--- config.mk ---
export PLATFORM = ihp-sg13g2
export DESIGN_NAME = dllp_rx_assembler
export DESIGN_NICKNAME = d
export VERILOG_FILES = /design/src/rtl/dllp_rx_assembler.sv
export SDC_FILE = /design/constraint.sdc
export NUM_CORES = 1
export LEC_CHECK = 0
export ABC_AREA = 0
export BUFFER_PORTS_ARGS = -buffer_cell sg13g2_buf_2
export CAP_MARGIN = 20
export CORE_MARGIN = 24
export CORE_UTILIZATION = 40
export DETAILED_ROUTE_END_ITERATION = 8
export GPL_TIMING_DRIVEN = 1
export HOLD_SLACK_MARGIN = 0.03
export PLACE_DENSITY = 0.64
export SLEW_MARGIN = 20
export SYNTH_ARGS = -nofsm -noshare
export SYNTH_HDL_FRONTEND = slang
export SYNTH_SLANG_ARGS = --single-unit
--- constraint.sdc ---
create_clock -name clk -period 1.6 [get_ports clk]
set_input_delay 0.16 -clock clk [delete_from_list [all_inputs] [get_ports clk]]
set_output_delay 0.16 -clock clk [all_outputs]
set_load 0.01 [all_outputs]
--- src/rtl/dllp_rx_assembler.sv ---
// Receive-side DLLP assembler: collects 6-byte DLLPs from the deframer byte stream
// and hands the 32-bit content word downstream. Optional CRC check: DLLP_CRC_CHECK_EN.
module dllp_rx_assembler #(
  parameter int DROP_CNT_W = 8,
  parameter bit BYTE0_LSB  = 1'b1
) (
  input  logic                  clk,
  input  logic                  rst,
  input  logic                  in_valid,
  input  logic                  in_sop,
  input  logic [7:0]            in_data,
  output logic [31:0]           packet_data,
  output logic                  out_valid,
  input  logic                  out_ready,
  output logic                  framing_err,
  output logic                  crc_err,
  output logic                  overflow,
  output logic [DROP_CNT_W-1:0] drop_cnt
);

  localparam logic [0:0] IDLE    = 1'b0;
  localparam logic [0:0] COLLECT = 1'b1;

  logic [0:0]  state;
  logic [2:0]  idx;
  logic        stray_seen;
  logic [31:0] sr_p0;
  logic [31:0] cmp_word_p1;
  logic        cmp_vld_p1;

  logic        acc_sop, acc_dat;
  logic        stray, abort, last, hs;
  logic        crc_bad, good, load, ovf;
  logic [2:0]  drop_inc;

  function automatic logic [31:0] shift_in(input logic [31:0] sr, input logic [7:0] b);
    if (BYTE0_LSB) return {b, sr[31:8]};
    else           return {sr[23:0], b};
  endfunction

  function automatic logic [DROP_CNT_W-1:0] sat_add(input logic [DROP_CNT_W-1:0] c,
                                                    input logic [2:0] inc);
    logic [DROP_CNT_W:0] s;
    s = {1'b0, c} + (DROP_CNT_W+1)'(inc);
    return s[DROP_CNT_W] ? {DROP_CNT_W{1'b1}} : s[DROP_CNT_W-1:0];
  endfunction

`ifdef DLLP_CRC_CHECK_EN
  logic [15:0] crc_p0;
  logic [7:0]  crc_lo_p0;
  logic        cmp_ok_p1;
  logic        crc_err_r;

  // LSB-first serial CRC-16, poly 0x100B
  function automatic logic [15:0] crc_byte(input logic [15:0] c, input logic [7:0] b);
    logic [15:0] r;
    r = c;
    for (int i = 0; i < 8; i++) begin
      if (r[15] ^ b[i]) r = {r[14:0], 1'b0} ^ 16'h100B;
      else              r = {r[14:0], 1'b0};
    end
    return r;
  endfunction

  function automatic logic [7:0] rev8(input logic [7:0] b);
    logic [7:0] r;
    for (int i = 0; i < 8; i++) r[i] = b[7-i];
    return r;
  endfunction
`endif

  always_comb begin
    acc_sop = in_valid && in_sop;
    acc_dat = in_valid && !in_sop;
    stray   = (state == IDLE) && acc_dat;
    abort   = (state == COLLECT) && acc_sop;
    last    = (state == COLLECT) && acc_dat && (idx == 3'd5);
    hs      = out_valid && out_ready;
`ifdef DLLP_CRC_CHECK_EN
    crc_bad = cmp_vld_p1 && !cmp_ok_p1;
`else
    crc_bad = 1'b0;
`endif
    good     = cmp_vld_p1 && !crc_bad;
    load     = good && (!out_valid || hs);
    ovf      = good && out_valid && !hs;
    drop_inc = {2'b00, stray && !stray_seen} + {2'b00, abort} + {2'b00, ovf} + {2'b00, crc_bad};
  end

  always_ff @(posedge clk or posedge rst) begin
    if (rst) begin
      state       <= IDLE;
      idx         <= 3'd0;
      stray_seen  <= 1'b0;
      cmp_vld_p1  <= 1'b0;
      packet_data <= 32'h0;
      out_valid   <= 1'b0;
      framing_err <= 1'b0;
      overflow    <= 1'b0;
      drop_cnt    <= '0;
    end else begin
      framing_err <= stray || abort;
      overflow    <= ovf;
      drop_cnt    <= sat_add(drop_cnt, drop_inc);
      cmp_vld_p1  <= last;
      if (load) begin
        packet_data <= cmp_word_p1;
        out_valid   <= 1'b1;
      end else if (hs) begin
        out_valid   <= 1'b0;
      end
      // A stray run is counted once; any SOP re-arms the stray counter
      if (acc_sop) begin
        state      <= COLLECT;
        idx        <= 3'd1;
        stray_seen <= 1'b0;
      end else if (acc_dat) begin
        if (state == IDLE) begin
          stray_seen <= 1'b1;
        end else if (idx == 3'd5) begin
          state <= IDLE;
          idx   <= 3'd0;
        end else begin
          idx <= idx + 3'd1;
        end
      end
    end
  end

  // p0: content shift register; p1: completed word awaiting the output slot
  always_ff @(posedge clk) begin
    if (acc_sop)
      sr_p0 <= shift_in(32'h0, in_data);
    else if ((state == COLLECT) && acc_dat && (idx <= 3'd3))
      sr_p0 <= shift_in(sr_p0, in_data);
    if (last)
      cmp_word_p1 <= sr_p0;
  end

`ifdef DLLP_CRC_CHECK_EN
  always_ff @(posedge clk or posedge rst) begin
    if (rst) begin
      crc_p0    <= 16'h0;
      crc_err_r <= 1'b0;
    end else begin
      crc_err_r <= crc_bad;
      if (acc_sop)
        crc_p0 <= crc_byte(16'hFFFF, in_data);
      else if ((state == COLLECT) && acc_dat && (idx <= 3'd3))
        crc_p0 <= crc_byte(crc_p0, in_data);
    end
  end

  // CRC bytes arrive bit-reversed relative to the complemented LFSR
  always_ff @(posedge clk) begin
    if ((state == COLLECT) && acc_dat && (idx == 3'd4))
      crc_lo_p0 <= in_data;
    if (last)
      cmp_ok_p1 <= (~crc_p0 == {rev8(in_data), rev8(crc_lo_p0)});
  end

  assign crc_err = crc_err_r;
`else
  assign crc_err = 1'b0;
`endif

endmodule

; Word level (Yosys, flattened, before mapping)
; Cells that the tools add are included.
[op_classes]
n_shift = 0
muxes = 16
eq_ne = 2
bitwise = 1
order_cmp = 1
n_div = 0
n_reduce_logical = 24
mul = 0
add_sub_neg = 4
[ops]
columns = operator, count
row1 = 2-to-1 mux 32 bit, 2
row2 = logical AND 1 bit, 12
row3 = 2-to-1 mux 3 bit, 4
row4 = adder 8 x 3 -> 9 bit, 1
row5 = 2-to-1 mux 1 bit, 9
row6 = 2-to-1 mux 8 bit, 1
row7 = nonzero test 2 bit, 4
row8 = zero test 1 bit, 4
row9 = AND reduction 2 bit, 2
row10 = adder 2 x 1 -> 3 bit, 1
row11 = "adder 3 x 1 -> 3 bit, second input constant", 1
row12 = "equality test 3 bit, second input constant", 1
row13 = "less-or-equal comparator 3 x 2 -> 1 bit, second input constant", 1
row14 = adder 1 x 1 -> 2 bit, 1
row15 = logical OR 1 bit, 2
row16 = "inequality test 2 x 1 -> 1 bit, second input constant", 1
row17 = inverter 1 bit, 1
[word_totals]
in_bits = 13
latch_bits = 0
mem_bits_ro = 0
memories = 0
wordCells = 60
ram_bits = 0
register_bits = 113

; Logic depth before layout (Yosys ltp)
; Gate-level depths: netlist (run 1).
[logic_depth]
ltp_word = 8
ltp_mapped = 7
mapped_depth_nobuf = 4

; Worst setup path after synthesis (run 1)
; No wires, ideal clock.
[synth_path]
path_type = register -> register
start = register idx[1]
end = register cmp_word_p1[10]
required_time_ps = 1478
synth_period_minus_slack_ps = 980
arrival_ps = 859
path_stages_with_launch = 6
setup_time_ps = 122
setup_slack_ps = 620
cell_sequence = dfrbpq_1 -> inv_1 -> nand4_1 -> nor2_2 -> buf_8 -> mux2_1
[synth_between]
elab_chain_len = 2
[synth_rtl]
columns = item, line
row1 = "start, declared", 25  ; logic [2:0] idx;
row2 = "start signal, assigned", 124  ; idx <= idx + 3'd1;
row3 = equality test 3 bit, 77  ; last = (state == COLLECT) && acc_dat && (idx == 3'd5);
row4 = logical AND 1 bit, 77
row5 = "end signal, assigned", 137  ; cmp_word_p1 <= sr_p0;
row6 = "end, declared", 28  ; logic [31:0] cmp_word_p1;
; No other way between the ends.
; A chain may end at the register's enable or synchronous reset.

; Worst setup path in the final report (run 1)
[layout_path]
start = input in_valid
end = register sr_p0[23]
[layout_between]
elab_chain_len = 3
[layout_rtl]
columns = item, line
row1 = "start, declared", 9  ; input logic in_valid,
row2 = logical AND 1 bit, 74  ; acc_dat = in_valid && !in_sop;
row3 = logical AND 1 bit (2 in series), 134  ; else if ((state == COLLECT) && acc_dat && (idx <= 3'd3))
row4 = "end signal, assigned", 133  ; sr_p0 <= shift_in(32'h0, in_data);
row5 = "end signal, assigned", 135  ; sr_p0 <= shift_in(sr_p0, in_data);
row6 = "end, declared", 27  ; logic [31:0] sr_p0;
; Several ways; a longest one is shown, not always the timed one.

==> qor.csv, run 1 <==
stage,metric,value,unit
outcome,outcome,"complete, but fails checks",
outcome,violations,fanout limit,
floorplan,initial_core_util,41.59,%
power,vdd_ir_drop_max,26430,uV
power,powerDensity,910.8,mW/mm2
global_routing,grt_pass1_wl,21230,um
sta,drv_slew,0,
sta,drv_fanout,1,
sta,layout_setup_ws,0.3035,ns
critical_path,rr_startpoint,out_valid,
placement,portBuffers,55,
power,p_leak,651.9,nW
sta,fin_crit_sh,81.03,%
sta,fin_worst_skew,0.003799,ns
placement,gp_congestion,0.4783,
layout,fill_cells,1065,
floorplan,die_area,0.03732,mm2
critical_path,reg2regPathDepth,4,
critical_path,crit_family,buffers and inverters,
clock_network,htree_levels,5,
floorplan,nWellTaps,0,
clock_network,ctsResizeCount,0,
clock_network,numCtsBuffers,49,
critical_path,cp_slowest_cell,dlygate4sd3_1,
layout,final_cell_area,0.01116,mm2
critical_path,timing.rr.end,packet_data[27],
sta,slew_headroom,86.70,%
sta,fmax,0.7713,GHz
critical_path,cp_max_fo,8,
sta,max_slew.worst_pin.slew,0.3334,ns
detailed_routing,via_count,2936,
placement,place_ws,0.3056,ns
yosys,yosysSeqAreaShare,65.66,%
yosys,ys_seq_elements,113,
global_routing,antenna_found_initial,0,
floorplan,die_h,193.2,um
clock_network,root_buffer,buf_8,
layout,final_util,55.05,%
global_routing,grt_max_degree,17,
detailed_routing,detail_route.wl_per_cell,24.21,um
detailed_routing,drtIter0Drc,132,
critical_path,setup.worst_path.start_class,primary input,
placement,dpl-instance-area,0.009395,mm2
sta,hold_viol,0,
global_routing,grt-ovfl-total,0,
global_routing,grt_use_total,5.080,%
layout,areaGrowthSynthToFinish,32.37,%
sta,period_needed,1.297,ns
yosys,synth_cell_types,33,
floorplan,coreArea,0.02027,mm2
yosys,postSynthCellCount,351,
layout,layout.nets,556,
clock_network,cts_hold_buf,11,
detailed_routing,drt-total-wl,13460,um
yosys,yosys_warnings,1,
critical_path,cp_data_required_time,1.83,ns
critical_path,rrSetupSlack,0.42,ns
yosys,syn_avg_cell_area,24.02,um2
critical_path,arrival,1.52,ns
floorplan,io_pins,57,
critical_path,critical-path-max-stage-delay,0.36,ns
detailed_routing,vias_per_cell,5.281,
clock_network,clock_sinks,113,
critical_path,worst-setup-path-type,primary input to flip-flop,
critical_path,crit_path_frequent_cell,buf_1,
detailed_routing,drt-pass1-iter-count,4,
min_path,hp-class,primary input to asynchronous set/reset pin,
placement,dp_hpwl,9822,um
clock_network,clk_path_buf_depth,3,
critical_path,timing.critical_path.buf_inv,5,
detailed_routing,drc,0,
clock_network,clkLatencyLatePin,0.36,ns
floorplan,die_w,193.2,um
floorplan,row_count,37,
clock_network,path_clk_slew,0.02,ns
sta,setup_viol_count_final,0,
layout,n_antenna_cell,0,
sta,rsz0062_at_grt,false,
flow_run,maxCapViolations,0,
sta,tns,0,ns
clock_network,cts_setup_buffers,0,
critical_path,end_kind,flip-flop,
yosys,synth_area,0.008432,mm2
detailed_routing,final_antenna_net_count,0,
clock_network,cts_tree,done,
critical_path,worstPathCellList,"dlygate4sd3_1, buf_2, buf_1, nand2b_1, or2_1, buf_1, buf_1, nand2_1, a21oi_1",
global_routing,grt_pass1_vias,3262,
layout,drive_gt1_share,21.58,%
## flip-flops by register name, indices dropped and copies added, names as in the netlist
register and cells:
packet_data 32, cmp_vld_p1 1, cmp_word_p1 32, sr_p0 32
stray_seen 1, drop_cnt 8, overflow 1, out_valid 1
framing_err 1, state 1, idx 3
## cells by family after synthesis
family,synth area share (%)
muxes,16.63
xor gates and xnor gates,0.3443
DFF,65.66
buffers and inverters,3.529
and+or+nand+nor,9.167
AOI/OAI and AO/OA,4.497
other,0.1722
## worst reg2reg max path, stage delays in order, from the launching register on
cell	delay, ns
dfrbpq_1	0.19
nor2b_1	0.14
nand2b_1	0.24
buf_1	0.27
mux2_1	0.21
## layout by cell type, fill, tap and decap left out, drive strengths merged
cell and count:
dfrbpq 113, nor4 3, o21ai 5, a21o 5
nand3b 1, tiehi 64, inv 24, xnor2 2
a21oi 27, nor2b 4, and2 2, nand4 1
tielo 1, nor2 7, nand2 52, nand2b 8
or2 3, a22oi 1, dlygate4sd3 11, nand3 2
a221oi 1, mux2 77, nor3 5, and3 2
buf 135
## area by class of cell
| class | count | area (um2) | share of cell area [%] |
|---|---|---|---|
| Sequential cell | 113 | 5536 | 49.60 |
| Multi-Input combinational cell | 208 | 2584 | 23.15 |
| Clock buffer | 49 | 1504 | 13.48 |
| Timing Repair Buffer | 97 | 934.4 | 8.373 |
| Tie cell | 65 | 471.7 | 4.227 |
| Clock inverter | 15 | 81.65 | 0.7316 |
| Inverter | 9 | 48.99 | 0.4390 |
## cell usage after synthesis (all sizes together)
cell type	count	area share, %
a21o	5	0.75
a21oi	27	2.9
a221oi	1	0.17
a22oi	1	0.13
and2	2	0.22
and3	2	0.30
buf	19	2.9
dfrbpq	113	66
inv	9	0.58
mux2	77	17
nand2	52	4.5
nand2b	8	0.93
nand3	2	0.22
nand3b	1	0.15
nand4	1	0.13
nor2	7	0.69
nor2b	4	0.47
nor3	5	0.62
nor4	3	0.65
o21ai	5	0.54
or2	3	0.32
tiehi	1	0.086
tielo	1	0.086
xnor2	2	0.34
## per-stage QoR
| stage | instances | hold WS [ns] | total power (W) |
|---|---|---|---|
| 5_1_grt | 556 | 0.1939 | 0.01056 |
| 3_3_place_gp | 481 | 0.2940 | 0.006049 |
| 4_1_cts | 556 | 0.1746 | 0.01025 |
| 3_5_place_dp | 481 | 0.2954 | 0.006076 |
| 2_1_floorplan | 414 | 0.2413 | 0.005694 |
| 6_report | 556 | 0.1677 | 0.01016 |
## report_power, final
part	switching (W)	total, W	internal (W)
Sequential	0.000296	0.00506	0.00476
Clock	0.00114	0.00412	0.00298
Combinational	0.000440	0.000982	0.000543
Total	0.00187	0.0102	0.00829
## metal layers
layer	vias up	wire length, um	share of wire [%]	GRT usage [%]
Metal1	1627	-	-	-
Metal2	1292	7071	53	11.84
Metal3	17	6269	47	8.787
Metal4	0	121	0.90	0
Metal5	-	0	0	0
## worst max-delay path by stage
stage,from,to,slack (ns),cells past startpoint
after floorplan,rst,cmp_vld_p1,0.38,1
after global placement,in_valid,sr_p0[6],0.35,8
after detailed placement,in_valid,sr_p0[5],0.31,8
after CTS,in_valid,sr_p0[6],0.31,9
after global routing,in_valid,sr_p0[1],0.22,9
final,in_valid,sr_p0[23],0.30,9
Note: power is estimated with default switching activity, not from simulation.
==> run 2: changes to the inputs <==
Settings changed: PLACE_DENSITY 0.64 to 0.67.
Clock period 1.6 ns to 1.13 ns, I/O delays scaled along.
==> qor.csv, run 2 (synthesis results as in run 1) <==
stage,metric,value,unit
layout,final_cell_mix,"dfrbpq_1, mux2_1, tiehi",
critical_path,cp_max_fo,7,
global_routing,grt_pass1_wl,22080,um
floorplan,row_count,37,
detailed_routing,drt-pass1-iter-count,4,
sta,max_slew.worst_pin.slew,0.3238,ns
clock_network,cts_setup_buffers,0,
detailed_routing,via_count,3031,
placement,dp_hpwl,9901,um
critical_path,crit_family,buffers and inverters,
sta,rsz0062_at_grt,false,
clock_network,clock_sinks,113,
clock_network,numCtsBuffers,49,
power,p_leak,651.0,nW
global_routing,grt_max_degree,17,
layout,fill_cells,1046,
critical_path,end_kind,flip-flop,
flow_run,maxCapViolations,0,
sta,fmax,0.9684,GHz
global_routing,antenna_found_initial,0,
sta,drv_fanout,1,
power,p_sw,0.002654,W
power,powerDensity,1274,mW/mm2
placement,place_ws,0.06330,ns
layout,n_antenna_cell,0,
sta,hold_viol,0,
sta,drv_slew,0,
placement,portBuffers,55,
clock_network,path_clk_slew,0.02,ns
clock_network,htree_levels,5,
power,p_int,0.01179,W
sta,fin_worst_skew,0.004653,ns
power,switching_share,18.38,%
clock_network,clk_path_buf_depth,3,
detailed_routing,vias_per_cell,5.355,
sta,tns,0,ns
sta,setup_viol_count_final,0,
power,vdd_ir_drop_max,15970,uV
sta,layout_setup_ws,0.09742,ns
clock_network,root_buffer,buf_8,
sta,slew_headroom,87.09,%
critical_path,arrival,1.27,ns
power,power,0.01444,W
min_path,hp-class,primary input to asynchronous set/reset pin,
detailed_routing,final_antenna_net_count,0,
detailed_routing,drtIter0Drc,148,
floorplan,initial_core_util,41.59,%
critical_path,crit_path_frequent_cell,buf_2,
detailed_routing,drt-total-wl,13860,um
critical_path,cp_data_required_time,1.37,ns
critical_path,setup.worst_path.start_class,primary input,
floorplan,coreArea,0.02027,mm2
layout,drive_gt1_share,23.32,%
critical_path,critical-path-max-stage-delay,0.34,ns
power,power_frac_clock,40.3,%
floorplan,die_area,0.03732,mm2
layout,reg_top3,"cmp_word_p1 x32, packet_data x32, sr_p0 x32",
placement,gp_congestion,0.4781,
detailed_routing,drc,0,
layout,final_cell_area,0.01133,mm2
power,p_seq_share,49.5,%
placement,dpl-instance-area,0.009546,mm2
sta,period_needed,1.033,ns
floorplan,io_pins,57,
critical_path,worstPathCellList,"dlygate4sd3_1, buf_2, nor2b_2, a221oi_1, buf_2, nor4_2, mux2_1",
power,pwr-share-comb,10.2,%
clock_network,cts_tree,done,
critical_path,worst-setup-path-type,primary input to flip-flop,
clock_network,clkLatencyLatePin,0.36,ns
global_routing,grt_use_total,5.215,%
critical_path,timing.critical_path.buf_inv,3,
sta,fin_crit_sh,91.38,%
detailed_routing,detail_route.wl_per_cell,24.48,um
layout,layout_commonest_cell,dfrbpq_1,
floorplan,nWellTaps,0,
global_routing,grt_pass1_vias,3342,
floorplan,die_w,193.2,um
critical_path,cp_slowest_cell,dlygate4sd3_1,
layout,layout.nets,566,
outcome,outcome,"complete, but fails checks",
layout,areaGrowthSynthToFinish,34.43,%
global_routing,grt-ovfl-total,0,
outcome,violations,fanout limit,
floorplan,die_h,193.2,um
## run 2: changes by cell type in the layout (fill, tap and decap cells not counted)
| cell | before | now |
|---|---|---|
| inv_2 | 0 | 1 |
| buf_4 | 1 | 3 |
| nor2b_1 | 3 | 2 |
| nor2b_2 | 1 | 2 |
| buf_1 | 25 | 24 |
| dlygate4sd3_1 | 11 | 12 |
| buf_8 | 34 | 38 |
| buf_2 | 59 | 63 |
| inv_1 | 24 | 23 |
## run 2: power groups by stage
stage          logic [W]  clock network, W  registers (W)
5_1_grt          0.00163           0.00612        0.00726
4_1_cts          0.00149           0.00589        0.00717
3_3_place_gp     0.00142                 0        0.00718
6_report         0.00147           0.00583        0.00715
2_1_floorplan   0.000938                 0        0.00712
3_5_place_dp     0.00144                 0        0.00720
## run 2: what timing repair did
item                       CTS  global route
resized for setup            0             3
setup endpoints to repair    0            18
hold buffers                12             0
hold endpoints to repair    13             0
## run 2: cell type report
type / count / area (um2) / share of cell area (%)
clock buffers: 49 / 1504 / 13.27
multi-input cells: 208 / 2587 / 22.83
inverters: 9 / 50.80 / 0.4482
flip-flops and latches: 113 / 5536 / 48.84
repair buffers: 107 / 1103 / 9.733
clock inverters: 15 / 81.65 / 0.7203
tie cells: 65 / 471.7 / 4.162
## run 2: worst paths after layout
kind	startpoint	end	slack, ns	depth (start not counted)
max	in_valid	drop_cnt[6]	0.1	7
min	rst	drop_cnt[1]	0.05	2
max reg2reg	idx[0]	cmp_word_p1[1]	0.1	5
min reg2reg	sr_p0[0]	sr_p0[0]	0.30	2
max in group asynchronous	rst	packet_data[29]	0.73	3
min in group clk	sr_p0[0]	sr_p0[0]	0.30	2
## run 2: metrics by stage
step | hold slack, ns | instances | util, %
5_1_grt | 0.04494 | 566 | 55.91
4_1_cts | 0.04065 | 566 | 55.87
6_report | 0.04950 | 566 | 55.91
2_1_floorplan | 0.1943 | 414 | -
3_3_place_gp | 0.2875 | 490 | 47.08
3_5_place_dp | 0.2957 | 490 | 47.08
## run 2: routing by layer
metal   up-vias  track usage [%]  routed length, um  share of wire (%)
Metal1     1647                -                  -                  -
Metal2     1370            12.42               7411                 53
Metal3       14            8.815               6386                 46
Metal4        0                0                 59               0.43
Metal5        -                0                  0                  0
